This run uses the ASAP7 PDK with modified .lib files. The gates' delay, capacitance and power values were changed, so the results differ from those of the original ASAP7. The other PDK files (.lef, .gds, wire RC) are unchanged.

[config.mk]
export PLATFORM = asap7
export DESIGN_NAME = masked_compare
export DESIGN_NICKNAME = d
export VERILOG_FILES = /design/src/rtl/eq_check_pkg.sv /design/src/rtl/eq_stream_checker_masked_compare.sv
export SDC_FILE = /design/constraint.sdc
export NUM_CORES = 1
export LEC_CHECK = 0
export BC_NLDM_LIB_FILES = /design/modified/asap7sc7p5t_AO_RVT_FF_nldm_211120.lib /design/modified/asap7sc7p5t_INVBUF_RVT_FF_nldm_220122.lib /design/modified/asap7sc7p5t_OA_RVT_FF_nldm_211120.lib /design/modified/asap7sc7p5t_SIMPLE_RVT_FF_nldm_211120.lib /design/modified/asap7sc7p5t_SEQ_RVT_FF_nldm_220123.lib
export BUFFER_PORTS_ARGS = -buffer_cell BUFx4_ASAP7_75t_R
export CAP_MARGIN = 20
export CELL_PAD_IN_SITES_DETAIL_PLACEMENT = 0
export CELL_PAD_IN_SITES_GLOBAL_PLACEMENT = 1
export CORE_AREA = 1 1 5.1 5.3
export CORNER = BC
export DETAILED_ROUTE_END_ITERATION = 6
export DIE_AREA = 0 0 6.1 6.3
export GPL_ROUTABILITY_DRIVEN = 0
export PLACE_DENSITY = 0.9
export REMOVE_ABC_BUFFERS = 1
export SYNTH_ARGS = -nofsm -noshare
export SYNTH_HDL_FRONTEND = slang
export SYNTH_SLANG_ARGS = --single-unit
[constraint.sdc]
# times in ps, capacitances in fF
create_clock -name vclk -period 444
set_input_delay 133.2 -clock vclk [all_inputs]
set_output_delay 133.2 -clock vclk [all_outputs]
set_load 2 [all_outputs]
[src/rtl/eq_check_pkg.sv]
// Shared encodings for the masked streaming comparator: compare modes and lock FSM states.
package eq_check_pkg;

    localparam logic [1:0] MODE_EQ  = 2'b00;
    localparam logic [1:0] MODE_NEQ = 2'b01;
    localparam logic [1:0] MODE_LT  = 2'b10;
    localparam logic [1:0] MODE_GT  = 2'b11;

    localparam logic [1:0] ST_IDLE   = 2'b00;
    localparam logic [1:0] ST_HUNT   = 2'b01;
    localparam logic [1:0] ST_LOCKED = 2'b10;

endpackage

[src/rtl/eq_stream_checker_masked_compare.sv]
// Masked operand compare: eq / neq / unsigned lt / unsigned gt on (a & mask) vs (b & mask).
// Latency: combinational. Backpressure: none, pure function of its inputs.
// Masked-off bits read as zero on both sides, so an all-zero mask compares equal.
module masked_compare
    import eq_check_pkg::*;
#(
    parameter int WIDTH = 8
) (
    input  logic [WIDTH-1:0] a,
    input  logic [WIDTH-1:0] b,
    input  logic [WIDTH-1:0] mask,
    input  logic [1:0]       mode,
    output logic             outcome
);

    logic [WIDTH-1:0] am;
    logic [WIDTH-1:0] bm;

    assign am = a & mask;
    assign bm = b & mask;

    always_comb begin
        outcome = 1'b0;
        case (mode)
            MODE_EQ:  outcome = (am == bm);
            MODE_NEQ: outcome = (am != bm);
            MODE_LT:  outcome = (am < bm);
            MODE_GT:  outcome = (am > bm);
            default:  outcome = 1'b0;
        endcase
    end

endmodule

[asap7_excerpts/config.mk]
# Excerpt of asap7/config.mk
# A value set with ?= is a default, which the design's own settings replace.
export DONT_USE_CELLS          = *x1p*_ASAP7* *xp*_ASAP7*
export DONT_USE_CELLS          += SDF* ICG*
export MIN_ROUTING_LAYER       ?= M2
export MIN_CLK_ROUTING_LAYER   ?= M4
export MAX_ROUTING_LAYER       ?= M7
[asap7_excerpts/tech.lef]
# Excerpt of asap7/lef/asap7_tech_1x_201209.lef
LAYER M1
  TYPE ROUTING ;
  DIRECTION VERTICAL ;
  PITCH 0.036 ;
  WIDTH 0.018 ;
END M1
LAYER M2
  TYPE ROUTING ;
  DIRECTION HORIZONTAL ;
  WIDTH 0.018 ;
  PITCH 0.045 0.036 ;
END M2
LAYER M3
  TYPE ROUTING ;
  DIRECTION VERTICAL ;
  PITCH 0.036 ;
  WIDTH 0.018 ;
END M3
LAYER M4
  TYPE ROUTING ;
  DIRECTION HORIZONTAL ;
  PITCH 0.048 ;
  WIDTH 0.024 ;
END M4
LAYER M5
  TYPE ROUTING ;
  DIRECTION VERTICAL ;
  PITCH 0.048 ;
  WIDTH 0.024 ;
END M5
LAYER M6
  TYPE ROUTING ;
  DIRECTION HORIZONTAL ;
  PITCH 0.064 ;
  WIDTH 0.032 ;
END M6
LAYER M7
  TYPE ROUTING ;
  DIRECTION VERTICAL ;
  PITCH 0.064 ;
  WIDTH 0.032 ;
  TYPE ROUTING ;
  DIRECTION VERTICAL ;
END M7
# Excerpt of asap7/lef/asap7sc7p5t_28_R_1x_220121a.lef
SITE asap7sc7p5t
  CLASS CORE ;
  SIZE 0.054 BY 0.270 ;
END asap7sc7p5t
[asap7_excerpts/setRC.tcl]
# Excerpt of asap7/setRC.tcl
# kohm/um and fF/um, for estimates until the routed wires are extracted.
set_layer_rc -layer M2 -resistance 4.62311E-02 -capacitance 1.84542E-01
set_layer_rc -layer M3 -resistance 3.63251E-02 -capacitance 1.53955E-01
set_layer_rc -layer M4 -resistance 2.03083E-02 -capacitance 1.89434E-01
set_layer_rc -layer M5 -resistance 1.93005E-02 -capacitance 1.71593E-01
set_layer_rc -layer M6 -resistance 1.18619E-02 -capacitance 1.76146E-01
set_layer_rc -layer M7 -resistance 1.25311E-02 -capacitance 1.47030E-01
set_wire_rc -signal -resistance 3.23151E-02 -capacitance 1.73323E-01
set_wire_rc -clock -resistance 5.13971E-02 -capacitance 1.44549E-01
[asap7_excerpts/modified/cells.lib]
/* Modified .lib (not the original ASAP7 values) */
/* An excerpt, not the whole library; the values are the modified ones that the flow read. Cells:
   for some kinds of gate, the type with the most instances after synthesis of the first run. It
   also covers part of the worst setup path after layout of the first run. Some of that path's arcs
   have their delay table, with only the index points near the path's slews and loads. Of an arc's
   conditions, only those that set its delay on the path are kept. Further tables are examples, with
   their first few index points only. Units and nominal conditions, the same in each file, are given
   once. Other cells, attributes and tables are omitted. */
/* /design/modified/asap7sc7p5t_AO_RVT_FF_nldm_211120.lib (modified) */
library (asap7sc7p5t_AO_RVT_FF_nldm_211120) {
  delay_model : table_lookup;
  capacitive_load_unit (1,ff);
  leakage_power_unit : "1pW";
  time_unit : "1ps";
  voltage_unit : "1V";
  input_threshold_pct_fall : 50;
  input_threshold_pct_rise : 50;
  nom_voltage : 0.77;
  output_threshold_pct_fall : 50;
  output_threshold_pct_rise : 50;
  slew_lower_threshold_pct_fall : 10;
  slew_lower_threshold_pct_rise : 10;
  slew_upper_threshold_pct_fall : 90;
  slew_upper_threshold_pct_rise : 90;
  lu_table_template (delay_template_7x7_x1) {
    variable_1 : input_net_transition;
    variable_2 : total_output_net_capacitance;
  }
  power_lut_template (power_template_7x7_x1) {
    variable_1 : input_transition_time;
    variable_2 : total_output_net_capacitance;
  }
  cell (AO211x2_ASAP7_75t_R) {
    area : 0.23328;
    pin (Y) {
      direction : output;
      function : "(A1 * A2) + (B) + (C)";
      max_capacitance : 92.16;
      timing () {
        related_pin : "C";
        timing_sense : positive_unate;
        timing_type : combinational;
        when : "(A1 * !A2 * !B)";
        cell_rise (delay_template_7x7_x1) {
          index_1 ("5, 10, 20");
          index_2 ("1.44, 2.88, 5.76");
          values ( \
            "16.4064, 19.0179, 23.4948", \
            "17.8612, 20.4639, 24.9171", \
            "20.9161, 23.5098, 27.9659" \
          );
        }
      }
    }
    pin (A1) {
      direction : input;
      capacitance : 1.02901;
    }
    pin (A2) {
      direction : input;
      capacitance : 0.975085;
    }
    pin (B) {
      direction : input;
      capacitance : 0.930898;
    }
    pin (C) {
      direction : input;
      capacitance : 0.972387;
    }
  }
  cell (AOI22x1_ASAP7_75t_R) {
    area : 0.1458;
    leakage_power () {
      value : 110.433;
    }
    pin (Y) {
      direction : output;
      function : "(!A1 * !B1) + (!A1 * !B2) + (!A2 * !B1) + (!A2 * !B2)";
      max_capacitance : 46.08;
      internal_power () {
        related_pin : "B2";
        when : "(!A1 * !A2 * B1)";
        rise_power (power_template_7x7_x1) {
          index_1 ("5, 10");
          index_2 ("0.72, 1.44");
          values ( \
            "1.15381, 1.16847", \
            "1.13066, 1.14574" \
          );
        }
      }
    }
    pin (A1) {
      direction : input;
      capacitance : 1.23488;
    }
    pin (A2) {
      direction : input;
      capacitance : 1.37501;
    }
    pin (B1) {
      direction : input;
      capacitance : 1.13629;
    }
    pin (B2) {
      direction : input;
      capacitance : 1.28602;
    }
  }
}
/* /design/modified/asap7sc7p5t_INVBUF_RVT_FF_nldm_220122.lib (modified) */
library (asap7sc7p5t_INVBUF_RVT_FF_nldm_211120) {
  lu_table_template (delay_template_7x7_x1) {
    variable_1 : input_net_transition;
    variable_2 : total_output_net_capacitance;
  }
  power_lut_template (power_template_7x7_x1) {
    variable_1 : input_transition_time;
    variable_2 : total_output_net_capacitance;
  }
  cell (BUFx4_ASAP7_75t_R) {
    area : 0.10206;
    pin (Y) {
      direction : output;
      function : "A";
      max_capacitance : 184.32;
      timing () {
        related_pin : "A";
        timing_sense : positive_unate;
        timing_type : combinational;
        cell_rise (delay_template_7x7_x1) {
          index_1 ("5, 10, 20");
          index_2 ("2.88, 5.76");
          values ( \
            "12.021, 13.8081", \
            "13.0602, 14.8901", \
            "15.1483, 16.9205" \
          );
        }
        cell_fall (delay_template_7x7_x1) {
          index_1 ("5, 10");
          index_2 ("2.88, 5.76, 11.52");
          values ( \
            "12.6947, 14.4133, 17.2666", \
            "13.7034, 15.4536, 18.3172" \
          );
        }
      }
    }
    pin (A) {
      direction : input;
      capacitance : 0.581966;
    }
  }
  cell (INVx1_ASAP7_75t_R) {
    area : 0.04374;
    leakage_power () {
      value : 47.9458;
    }
    pin (Y) {
      direction : output;
      function : "!A";
      max_capacitance : 46.08;
      timing () {
        related_pin : "A";
        timing_sense : negative_unate;
        timing_type : combinational;
        cell_rise (delay_template_7x7_x1) {
          index_1 ("5, 10");
          index_2 ("0.72, 1.44, 2.88");
          values ( \
            "4.16993, 5.75549, 8.86027", \
            "5.35659, 7.10565, 10.1964" \
          );
        }
      }
      internal_power () {
        related_pin : "A";
        rise_power (power_template_7x7_x1) {
          index_1 ("5, 10, 20");
          index_2 ("0.72, 1.44");
          values ( \
            "0.226365, 0.233135", \
            "0.217951, 0.222025", \
            "0.22089, 0.222482" \
          );
        }
      }
    }
    pin (A) {
      direction : input;
      capacitance : 0.55381;
    }
  }
}
/* /design/modified/asap7sc7p5t_OA_RVT_FF_nldm_211120.lib (modified) */
library (asap7sc7p5t_OA_RVT_FF_nldm_211120) {
  lu_table_template (delay_template_7x7_x1) {
    variable_1 : input_net_transition;
    variable_2 : total_output_net_capacitance;
  }
  cell (OA211x2_ASAP7_75t_R) {
    area : 0.11664;
    leakage_power () {
      value : 98.883;
    }
    pin (Y) {
      direction : output;
      function : "(A1 * B * C) + (A2 * B * C)";
      max_capacitance : 92.16;
      timing () {
        related_pin : "A1";
        timing_sense : positive_unate;
        timing_type : combinational;
        cell_rise (delay_template_7x7_x1) {
          index_1 ("5, 10, 20");
          index_2 ("1.44, 2.88, 5.76");
          values ( \
            "13.5513, 15.5704, 18.9053", \
            "14.5451, 16.4972, 19.8482", \
            "16.4585, 18.458, 21.7963" \
          );
        }
      }
    }
    pin (A1) {
      direction : input;
      capacitance : 0.459991;
    }
    pin (A2) {
      direction : input;
      capacitance : 0.484856;
    }
    pin (B) {
      direction : input;
      capacitance : 0.371464;
    }
    pin (C) {
      direction : input;
      capacitance : 0.380172;
    }
  }
}
/* /design/modified/asap7sc7p5t_SIMPLE_RVT_FF_nldm_211120.lib (modified) */
library (asap7sc7p5t_SIMPLE_RVT_FF_nldm_250407) {
  lu_table_template (delay_template_7x7) {
    variable_1 : input_net_transition;
    variable_2 : total_output_net_capacitance;
  }
  power_lut_template (power_template_7x7) {
    variable_1 : input_transition_time;
    variable_2 : total_output_net_capacitance;
  }
  cell (AND3x1_ASAP7_75t_R) {
    area : 0.08748;
    cell_leakage_power : 47.0721;
    leakage_power () {
      value : 47.0721;
    }
    pin (Y) {
      direction : output;
      function : "(A * B * C)";
      max_capacitance : 46.08;
    }
    pin (A) {
      direction : input;
      capacitance : 0.542257;
    }
    pin (B) {
      direction : input;
      capacitance : 0.508331;
    }
    pin (C) {
      direction : input;
      capacitance : 0.535696;
    }
  }
  cell (AND3x4_ASAP7_75t_R) {
    area : 0.20412;
    pin (Y) {
      direction : output;
      function : "(A * B * C)";
      max_capacitance : 184.32;
      timing () {
        related_pin : "A";
        timing_sense : positive_unate;
        timing_type : combinational;
        cell_rise (delay_template_7x7) {
          index_1 ("5, 10");
          index_2 ("2.88, 5.76");
          values ( \
            "17.2049, 19.8916", \
            "18.4513, 21.1368" \
          );
        }
      }
    }
    pin (A) {
      direction : input;
      capacitance : 0.900766;
    }
    pin (B) {
      direction : input;
      capacitance : 0.863789;
    }
    pin (C) {
      direction : input;
      capacitance : 0.893238;
    }
  }
  cell (NAND2x1_ASAP7_75t_R) {
    area : 0.08748;
    cell_leakage_power : 57.688;
    leakage_power () {
      value : 57.688;
    }
    pin (Y) {
      direction : output;
      function : "(!A) + (!B)";
      max_capacitance : 46.08;
      timing () {
        related_pin : "A";
        timing_sense : negative_unate;
        timing_type : combinational;
        cell_rise (delay_template_7x7) {
          index_1 ("5, 10, 20");
          index_2 ("0.72, 1.44, 2.88");
          values ( \
            "4.73051, 5.95189, 8.32607", \
            "5.73033, 6.959, 9.34935", \
            "7.49952, 8.96145, 11.446" \
          );
        }
      }
    }
    pin (A) {
      direction : input;
      capacitance : 0.895553;
    }
    pin (B) {
      direction : input;
      capacitance : 0.896856;
    }
  }
  cell (NOR2x1_ASAP7_75t_R) {
    area : 0.08748;
    cell_leakage_power : 73.3966;
    leakage_power () {
      value : 73.3966;
    }
    pin (Y) {
      direction : output;
      function : "(!A * !B)";
      max_capacitance : 46.08;
      timing () {
        related_pin : "A";
        timing_sense : negative_unate;
        timing_type : combinational;
        cell_rise (delay_template_7x7) {
          index_1 ("5, 10, 20");
          index_2 ("0.72, 1.44");
          values ( \
            "5.4229, 6.93272", \
            "6.39697, 7.95498", \
            "7.65188, 9.50947" \
          );
        }
      }
    }
    pin (A) {
      direction : input;
      capacitance : 0.969602;
    }
    pin (B) {
      direction : input;
      capacitance : 0.982729;
    }
  }
  cell (XOR2x1_ASAP7_75t_R) {
    area : 0.17496;
    pin (Y) {
      direction : output;
      function : "(A * !B) + (!A * B)";
      max_capacitance : 46.08;
      timing () {
        related_pin : "A";
        timing_sense : positive_unate;
        timing_type : combinational;
        when : "!B";
        cell_fall (delay_template_7x7) {
          index_1 ("5, 10");
          index_2 ("0.72, 1.44, 2.88");
          values ( \
            "13.2239, 14.3989, 16.3505", \
            "14.1468, 15.3181, 17.2769" \
          );
        }
      }
    }
    pin (A) {
      direction : input;
      capacitance : 1.46239;
    }
    pin (B) {
      direction : input;
      capacitance : 1.45935;
    }
  }
  cell (XOR2x2_ASAP7_75t_R) {
    area : 0.16038;
    cell_leakage_power : 220.808;
    leakage_power () {
      value : 220.808;
    }
    pin (Y) {
      direction : output;
      function : "(A * !B) + (!A * B)";
      max_capacitance : 92.16;
      internal_power () {
        related_pin : "B";
        rise_power (power_template_7x7) {
          index_1 ("5, 10");
          index_2 ("1.44, 2.88");
          values ( \
            "1.89029, 1.91003", \
            "1.87239, 1.89612" \
          );
        }
      }
    }
    pin (A) {
      direction : input;
      capacitance : 0.85641;
    }
    pin (B) {
      direction : input;
      capacitance : 0.930296;
    }
  }
}
(results with the modified .lib)
# After elaboration in Yosys (flattened, before gate mapping)
# Index checks and enable logic that the tools add are counted.
# op_classes
addsub	0
multipliers	0
div_mod_pow	0
order_cmp	2
eq_ne	5
shifts	0
mux	1
bitwise	2
n_reduce_logical	1
# ops
cell	n
AND 8 bit	2
equality test 8 bit	1
> comparator 8 bit	1
< comparator 8 bit	1
inequality test 8 bit	1
equality test 2 bit (second input constant)	2
case mux 1 bit (4 select lines)	1
equality test 2 x 1 -> 1 bit (second input constant)	1
zero test 2 bit	1
# totals
register_bits	0
latchBits	0
ram_bits	0
romBits	0
mem_count	0

# Longest topological paths before layout
# Gate-level depths: netlist of the first run.
# logic_depth
ltp_word	3
ltp_mapped	6
ltp_nobuf	6

# Worst setup path after synthesis of the first run
# No wires, ideal clock.
# synth_timing
path_kind	input port to output port
start	input port a[4]
end	output port outcome
arrival_time_ps	229.1
required_ps	310.8
setup_slack_ps	81.7
cell_stages	6
n_path_buf	0
cell_sequence	XOR2x1 -> AOI22x1 -> AND3x4 -> AND3x4 -> AND3x1 -> AO211x2
# synth_between
elab_chain_len	3
# synth_lines
element	line_no	source
from (decl)	eq_stream_checker_masked_compare.sv:9	input logic [WIDTH-1:0] a,
AND 8 bit (*)	eq_stream_checker_masked_compare.sv:19	assign am = a & mask;
> comparator 8 bit, or another cell as far along	eq_stream_checker_masked_compare.sv:28	MODE_GT: outcome = (am > bm);
case mux 1 bit (4 select lines) (*)	eq_stream_checker_masked_compare.sv:24	case (mode)
to (decl)	eq_stream_checker_masked_compare.sv:13	output logic outcome
# Every way passes the cells marked *; elsewhere a longest branch is shown, timed or not.

# Worst setup path in the final report of the first run
# Ends and elaborated chain as after synthesis.

# Cells and area after synthesis of the first run, for the excerpt's cell types
# synth_cell_usage
cell	n	total_area_um2
INVx1	12	0.525
XOR2x2	5	0.802
XOR2x1	3	0.525
AOI22x1	3	0.437
AND3x1	3	0.262
NAND2x1	3	0.262
AND3x4	2	0.408
OA211x2	2	0.233
AO211x2	1	0.233
NOR2x1	1	0.087
other types (8)	14	1.706
total	49	5.482

# Worst setup path after layout of the first run, arc by arc
# Loads are pin plus wire capacitance. Wire resistance can move a delay away from a plain table lookup.
# layout_path_start
path_kind	input port to output port
port_arrival_ps	133.2
# layout_arcs
cell	arc	edge_in_out	input_wire_delay_ps	input_slew_ps	output_load_fF	cell_delay_ps
BUFx4	A -> Y	fall -> fall	0.0	0.1	2.73	11.5
XOR2x1	A -> Y	fall -> fall	0.3	6.3	1.26	14.3
AOI22x1	B1 -> Y	fall -> rise	0.1	8.4	1.13	11.6
AND3x4	C -> Y	rise -> rise	0.1	14.9	2.67	20.1
AND3x4	A -> Y	rise -> rise	0.2	9.1	1.69	17.1
AND3x1	C -> Y	rise -> rise	0.1	7.7	1.15	17.3
AO211x2	C -> Y	rise -> rise	0.1	10.5	0.61	16.5
BUFx4	A -> Y	rise -> rise	0.0	7.3	2.13	12.0
# layout_path_end
arrival_time_ps	254.8
required_ps	310.8
setup_slack_ps	56.0

(results with the modified .lib)
==> flow_metrics.tcl, run 1 <==
set metrics [dict create \
    yosys_warnings 1 \
    slew_headroom_pct 93.6 \
    synth_comb_area_leader "compound AO/OA/AOI/OAI gates" \
    postLayoutSetupSlackWorst_ps 56.0 \
    dr.pass1.iters 2 \
    fp.dieH_um 6.30 \
    yosysTopAreaCellShare_pct 14.6 \
    synth_cells 49 \
    hp-class "primary input to output pin" \
    grt_overflow 0 \
    holdBufCountCts 0 \
    grt_usage_pct 4.00 \
    ys_top_cells_by_area "XOR2x2, INVx1, XOR2x1" \
    final_area_um2 9.11 \
    grt_pass1_vias 536 \
    cp_cell_sequence "BUFx4 > XOR2x1 > AOI22x1 > AND3x4 > AND3x4 > AND3x1 > AO211x2 > BUFx4" \
    power.total_uw 41.6 \
    status "finished clean" \
    fin_nets 104 \
    synth_common_cells "INVx1, XOR2x2" \
    postCtsSetupBuffers 0 \
    worstSetupEndpointType "output pin" \
    fin_crit_ps 388 \
    fmax_mhz 2580 \
    period_share_pct 87.4 \
    num_antenna_cells 0 \
    dr_total_vias 519 \
    synth_compound_area_share_pct 40.7 \
    grt.busiest_layer "M2" \
    synthAdderAreaFrac_pct 0 \
    syn_area_per_cell_um2 0.112 \
    syn_area_um2 5.48 \
    drc 0 \
    post_dp_cell_area_um2 9.11 \
    min_from "mode[0]" \
    synthMostInstantiatedCell "INVx1" \
    drt_wl_total_um 118 \
    m2_usage_pct 9.38 \
    design.die.area_um2 38.4 \
    post-place-ws_ps 55.9 \
    ff_latch_area_um2 0 \
    max-vdd-ir-drop_mv 1.05 \
    worstMarginPinSlew_ps 20.4 \
    portBuffers 27 \
    grt_first_pass_wirelength_um 210 \
    vias_per_cell 4.90 \
    cp.arrival_ps 255 \
    yosys.area_share.simple_pct 25.5 \
    die_x_um 6.10 \
    num-clock-buffers 0 \
    stdcell_count 106 \
    multiInputGateArea_um2 4.96 \
    num_rows 15 \
    cap_violations 0 \
    syn_to_final_growth_pct 66.2 \
    synth_cell_types 18 \
    drt-initial-drc-count 9 \
    grt_use_m4_pct 1.61 \
    yosysSeqAreaShare_pct 0 \
    synthXorXnorAreaFrac_pct 24.2 \
    m3_usage_pct 7.65 \
    fillers 104 \
    ant_nets 0 \
    rsz0062_at_grt "no" \
    final-setup-viol-count 0 \
    grt_max_degree 4 \
    yosysTopAreaCell "XOR2x2" \
    hold_depth 4 \
    place_inst 106 \
    worstPathRequired_ps 311 \
    pin_count 27 \
    drv_slew 0 \
    critPathMaxStageDelay_ps 20 \
    initial_core_util_pct 33.4 \
    wl_per_cell_um 1.11 \
    hpwl_um 112 \
    drive_gt1_share_pct 53.9 \
    hold_end "outcome" \
    core-area_um2 16.4 \
    critPathLaunchType "primary input" \
    crit_type "primary input to output pin" \
    power.density_nw_per_um2 4560 \
    hold_violations 0 \
    post_cts_resized 0 \
    crit_slowest_cell "AND3x4" \
    nFlopsAndLatches 0 \
    critPathMaxFanout 3 \
    fin_setup_tns_ps 0 \
    p_leak_nw 6.30 \
]
how the worst max path moves through the flow:
stage / from / endpoint / slack [ps]
floorplan: a[4] / outcome / 82
detailed placement: a[4] / outcome / 56
global placement: a[4] / outcome / 55
finish: a[4] / outcome / 56
CTS: a[4] / outcome / 56
global route: a[4] / outcome / 53
area by class of cell:
cell class / instances / share of cell area [%]
Timing Repair Buffer: 27 / 30.2
Tap cell: 30 / 9.60
Inverter: 12 / 5.76
Multi-Input combinational cell: 37 / 54.4
layout by cell type (no fill, tap or decap), drive strengths merged:
| cell type | instances |
|---|---|
| BUF | 27 |
| INV | 12 |
| XOR2 | 8 |
| AND3 | 5 |
| NAND2 | 3 |
| AOI22 | 3 |
| AO21 | 3 |
| OA211 | 2 |
| AND4 | 2 |
| AOI211 | 2 |
| AO32 | 2 |
| AND2 | 2 |
| NOR2 | 1 |
| OA21 | 1 |
| AO221 | 1 |
| AO31 | 1 |
| AO211 | 1 |
per-stage QoR:
step                      hold WS, ps  utilization, %
after floorplan                   287               -
after global placement            308            55.6
after detailed placement          309            55.6
after CTS                         309            55.6
after global routing              310            55.6
final                             309            55.6
critical path: cells and delay by family:
kind / cells / cell delay, ps
AO/OA/AOI/OAI: 2 / 28
buffers and inverters: 2 / 24
XOR/XNOR: 1 / 14
AND/OR/NAND/NOR: 3 / 54
cells by family (layout without fill, tap and decap cells):
kind of cell	count (synthesis)	after routing
and+or+nand+nor	13	13
xor gates and xnor gates	8	8
AOI/OAI and AO/OA	16	16
buffers and inverters	12	39
metal layers:
metal  part of all wire (%)  routed length [um]  vias to the layer above
M7                        0                   0                        -
M6                        0                   0                        0
M5                      5.1                   6                        0
M4                       13                  15                        9
M3                       42                  49                       35
M2                       40                  47                      251
M1                        -                   -                      224
power by group:
group          total, mW  switching [mW]  internal (mW)
clock                  0               0              0
combinational     0.0416         0.00994         0.0316
sequential             0               0              0
Power figures use the tool's default switching activity.
==> run 2: changes to the inputs <==
--- a/config.mk
+++ b/config.mk
@@ -15,8 +15,7 @@
 export DETAILED_ROUTE_END_ITERATION = 6
 export DIE_AREA = 0 0 6.1 6.3
 export GPL_ROUTABILITY_DRIVEN = 0
-export PLACE_DENSITY = 0.9
-export REMOVE_ABC_BUFFERS = 1
+export PLACE_DENSITY_LB_ADDON = 0.1
 export SYNTH_ARGS = -nofsm -noshare
 export SYNTH_HDL_FRONTEND = slang
 export SYNTH_SLANG_ARGS = --single-unit
(results with the modified .lib)
==> run 2 against run 1 <==
Global-route usage decreased by 0.15 points. Combinational power about the same. Largest power group unchanged. Final cell count unchanged. Total power about the same. Sequential share of layout area unchanged. Hold slack got worse by 0.43 ps. Count of clock-buffer cells in the layout unchanged. Flip-flop and latch count unchanged. Setup slack improved by 0.67 ps. Utilization unchanged. Design area unchanged.
==> flow_metrics.tcl, run 2 (synthesis results as in run 1) <==
set metrics [dict create \
    num_antenna_cells 0 \
    hp-class "primary input to output pin" \
    wl_m2_um 42 \
    post_cts_resized 0 \
    holdBufCountCts 0 \
    cp_top_family "simple AND/OR/NAND/NOR gates" \
    power.density_nw_per_um2 4560 \
    syn_to_final_growth_pct 66.2 \
    design.die.area_um2 38.4 \
    fin_crit_ps 387 \
    num-clock-buffers 0 \
    ant_nets 0 \
    worstPathRequired_ps 311 \
    fin_setup_tns_ps 0 \
    wl_m4_um 16 \
    hold_violations 0 \
    p_int_uw 31.6 \
    clockPowerShare_pct 0 \
    fmax_mhz 2580 \
    critPathBufInv 2 \
    num_rows 15 \
    status "finished clean" \
    cp_cell_sequence "BUFx4 > XOR2x1 > AOI22x1 > AND3x4 > AND3x4 > AND3x1 > AO211x2 > BUFx4" \
    max-vdd-ir-drop_mv 0.760 \
    holdWs_ps 308 \
    fp.dieH_um 6.30 \
    fin_nets 104 \
    nFlopsAndLatches 0 \
    pin_count 27 \
    cap_violations 0 \
    vias_per_cell 4.95 \
    ff_latch_area_um2 0 \
    critPathMaxFanout 3 \
    worstSetupEndpointType "output pin" \
    synthesis.nets 75 \
    drv_slew 0 \
    p_sw_uw 9.95 \
    rsz0062_at_grt "no" \
    period_share_pct 87.2 \
    hold_depth 4 \
    postLayoutSetupSlackWorst_ps 56.7 \
    crit_type "primary input to output pin" \
    cp.arrival_ps 254 \
    p_leak_nw 6.30 \
    wl_per_cell_um 1.06 \
    worstMarginPinSlew_ps 19.9 \
    grt_overflow 0 \
    slew_headroom_pct 93.8 \
    crit_slowest_cell "AND3x4" \
    core-area_um2 16.4 \
    drt_wl_total_um 112 \
    die_x_um 6.10 \
    hpwl_um 111 \
    finalCoreUtilization_pct 55.6 \
    grt_max_degree 4 \
    m3WireLength_um 45 \
    final_cell_mix "BUFx4, INVx1, XOR2x2" \
    mostFrequentLayoutCell "BUFx4" \
    critPathLaunchType "primary input" \
    portBuffers 27 \
    drt-initial-drc-count 7 \
    grt_first_pass_wirelength_um 202 \
    fillers 110 \
    final-setup-viol-count 0 \
    drc 0 \
    grt_usage_pct 3.84 \
    drive_gt1_share_pct 53.9 \
    initial_core_util_pct 33.4 \
    min_from "mode[0]" \
    postCtsSetupBuffers 0 \
    dr.pass1.iters 2 \
    hold_end "outcome" \
    critPathMaxStageDelay_ps 20 \
    share_seq_of_total_power_pct 0 \
    pwr-share-comb_pct 100.0 \
    grt_pass1_vias 545 \
    netSwitchingFraction_pct 23.9 \
    post-place-ws_ps 56.4 \
    dr_total_vias 525 \
    power.total_uw 41.6 \
]
## run 2: cell counts in the layout (fill, tap and decap cells not counted)
Identical to the previous run, type by type.
## run 2: cell type report
class / instances / area (um2) / area share [%]
tap: 30 / 0.875 / 9.60
multi-input combinational: 37 / 4.96 / 54.4
timing repair buffer: 27 / 2.76 / 30.2
inverter: 12 / 0.525 / 5.76
## run 2: worst max-delay path by stage
stage | to | slack [ps] | start | cells past startpoint
after floorplan | outcome | 82 | a[4] | 6
after global placement | outcome | 57 | a[4] | 8
after detailed placement | outcome | 56 | a[4] | 8
after CTS | outcome | 56 | a[4] | 8
after global routing | outcome | 53 | a[4] | 8
final | outcome | 57 | a[4] | 8
## run 2: power by group through the flow
stage / clock network, mW / registers [mW] / logic (mW)
final: 0 / 0 / 0.0416
after global routing: 0 / 0 / 0.0427
after CTS: 0 / 0 / 0.0418
after detailed placement: 0 / 0 / 0.0417
after global placement: 0 / 0 / 0.0416
after floorplan: 0 / 0 / 0.0214
## run 2: routing by layer
layer	part of all wire, %	track usage, %
M2	38	7.94
M3	40	7.00
M4	14	2.41
M5	8.0	1.63
M6	0	0
M7	0	0
## run 2: metrics by stage
stage	instance area (um2)	instances
6_report	9.11	106
4_1_cts	9.11	106
3_3_place_gp	9.11	106
3_5_place_dp	9.11	106
5_1_grt	9.11	106
2_1_floorplan	5.48	49
==> run 3: changes to the inputs <==
--- a/config.mk
+++ b/config.mk
@@ -10,10 +10,10 @@
 export CAP_MARGIN = 20
 export CELL_PAD_IN_SITES_DETAIL_PLACEMENT = 0
 export CELL_PAD_IN_SITES_GLOBAL_PLACEMENT = 1
-export CORE_AREA = 1 1 5.1 5.3
+export CORE_AREA = 1.5 1.5 5.6 5.8
 export CORNER = BC
 export DETAILED_ROUTE_END_ITERATION = 6
-export DIE_AREA = 0 0 6.1 6.3
+export DIE_AREA = 0 0 7.1 7.3
 export GPL_ROUTABILITY_DRIVEN = 0
 export PLACE_DENSITY_LB_ADDON = 0.1
 export SYNTH_ARGS = -nofsm -noshare
(results with the modified .lib)
==> run 3 against run 2 <==
Critical path depth stayed put. Total power is 0.10% lower. Hold slack better by 0.20 ps. Global-route usage is 0.83 points lower. Flip-flop and latch count stayed put. Die area is 35% higher. Non-clock buffer count stayed put. Highest routed layer unchanged.
==> flow_metrics.tcl, run 3 (synthesis results as in run 1) <==
set metrics [dict create \
    status "finished clean" \
    ff_latch_area_um2 0 \
    post-place-ws_ps 56.6 \
    critPathLaunchType "primary input" \
    stdcell_count 106 \
    grt_usage_pct 3.01 \
    num_antenna_cells 0 \
    critPathMaxStageDelay_ps 20 \
    drive_gt1_share_pct 53.9 \
    dr.pass1.iters 2 \
    syn_to_final_growth_pct 66.2 \
    cp.arrival_ps 254 \
    p_leak_nw 6.30 \
    fillers 97 \
    grt_pass1_vias 561 \
    num_rows 15 \
    synthesis.nets 75 \
    grt_max_degree 4 \
    cp_cell_sequence "BUFx4 > XOR2x1 > AOI22x1 > AND3x4 > AND3x4 > AND3x1 > AO211x2 > BUFx4" \
    cap_violations 0 \
    cp_top_family "simple AND/OR/NAND/NOR gates" \
    hp-class "primary input to output pin" \
    hpwl_um 124 \
    vias_per_cell 4.92 \
    drc 0 \
    ant_nets 0 \
    holdWs_ps 308 \
    dr_total_vias 522 \
    period_share_pct 87.2 \
    slew_headroom_pct 93.8 \
    critPathMaxFanout 3 \
    rsz0062_at_grt "no" \
    final_cell_mix "BUFx4, INVx1, XOR2x2" \
    finalCoreUtilization_pct 55.6 \
    num-clock-buffers 0 \
    portBuffers 27 \
    post_cts_resized 0 \
    worstSetupEndpointType "output pin" \
    final_area_um2 9.11 \
    core-area_um2 16.4 \
    pin_count 27 \
    drt-initial-drc-count 10 \
    post_dp_cell_area_um2 9.11 \
    fin_setup_tns_ps 0 \
    design.die.area_um2 51.8 \
    nFlopsAndLatches 0 \
    power.total_uw 41.5 \
    drv_slew 0 \
    place_inst 106 \
    mostFrequentLayoutCell "BUFx4" \
    drt_wl_total_um 125 \
    hold_violations 0 \
    initial_core_util_pct 33.4 \
    worstMarginPinSlew_ps 20.0 \
    max-vdd-ir-drop_mv 0.848 \
    die_x_um 7.10 \
    grt_overflow 0 \
    final-setup-viol-count 0 \
    postCtsSetupBuffers 0 \
    power.density_nw_per_um2 4560 \
    worstPathRequired_ps 311 \
    fin_crit_ps 387 \
    fin_nets 104 \
    grt_first_pass_wirelength_um 212 \
    crit_type "primary input to output pin" \
    wl_per_cell_um 1.18 \
    fmax_mhz 2580 \
    holdBufCountCts 0 \
    critPathBufInv 2 \
    postLayoutSetupSlackWorst_ps 56.8 \
    crit_slowest_cell "AND3x4" \
    fp.dieH_um 7.30 \
]
[run 3: cell counts in the layout (fill, tap and decap cells not counted)]
No cell type changed its count.
[run 3: worst min-delay path, stage by stage]
cell      delay (ps)
BUFx4             10
AOI211x1           6
AO211x2           13
BUFx4             12
[run 3: power by group]
part / internal, mW / switching [mW] / total, mW
clock network: 0 / 0 / 0
registers: 0 / 0 / 0
logic: 0.0316 / 0.00991 / 0.0415
total: 0.0316 / 0.00991 / 0.0415
[run 3: path summary, 6_finish.rpt]
path / startpoint / end / slack (ps) / depth (start not counted)
worst max-delay path: a[4] / outcome / 57 / 8
worst min-delay path: mode[0] / outcome / 308 / 4
[run 3: final cells by class]
class / count / area (um2) / share of cell area [%]
inverter: 12 / 0.525 / 5.76
multi-input combinational: 37 / 4.96 / 54.4
tap: 30 / 0.875 / 9.60
timing repair buffer: 27 / 2.76 / 30.2
[run 3: metal layers]
metal | routed length, um | vias up | GRT usage, %
M5 | 11 | 0 | 1.36
M1 | - | 223 | -
M7 | 0 | - | 0
M6 | 0 | 0 | 0
M2 | 43 | 251 | 5.86
M4 | 19 | 12 | 1.95
M3 | 49 | 36 | 5.61
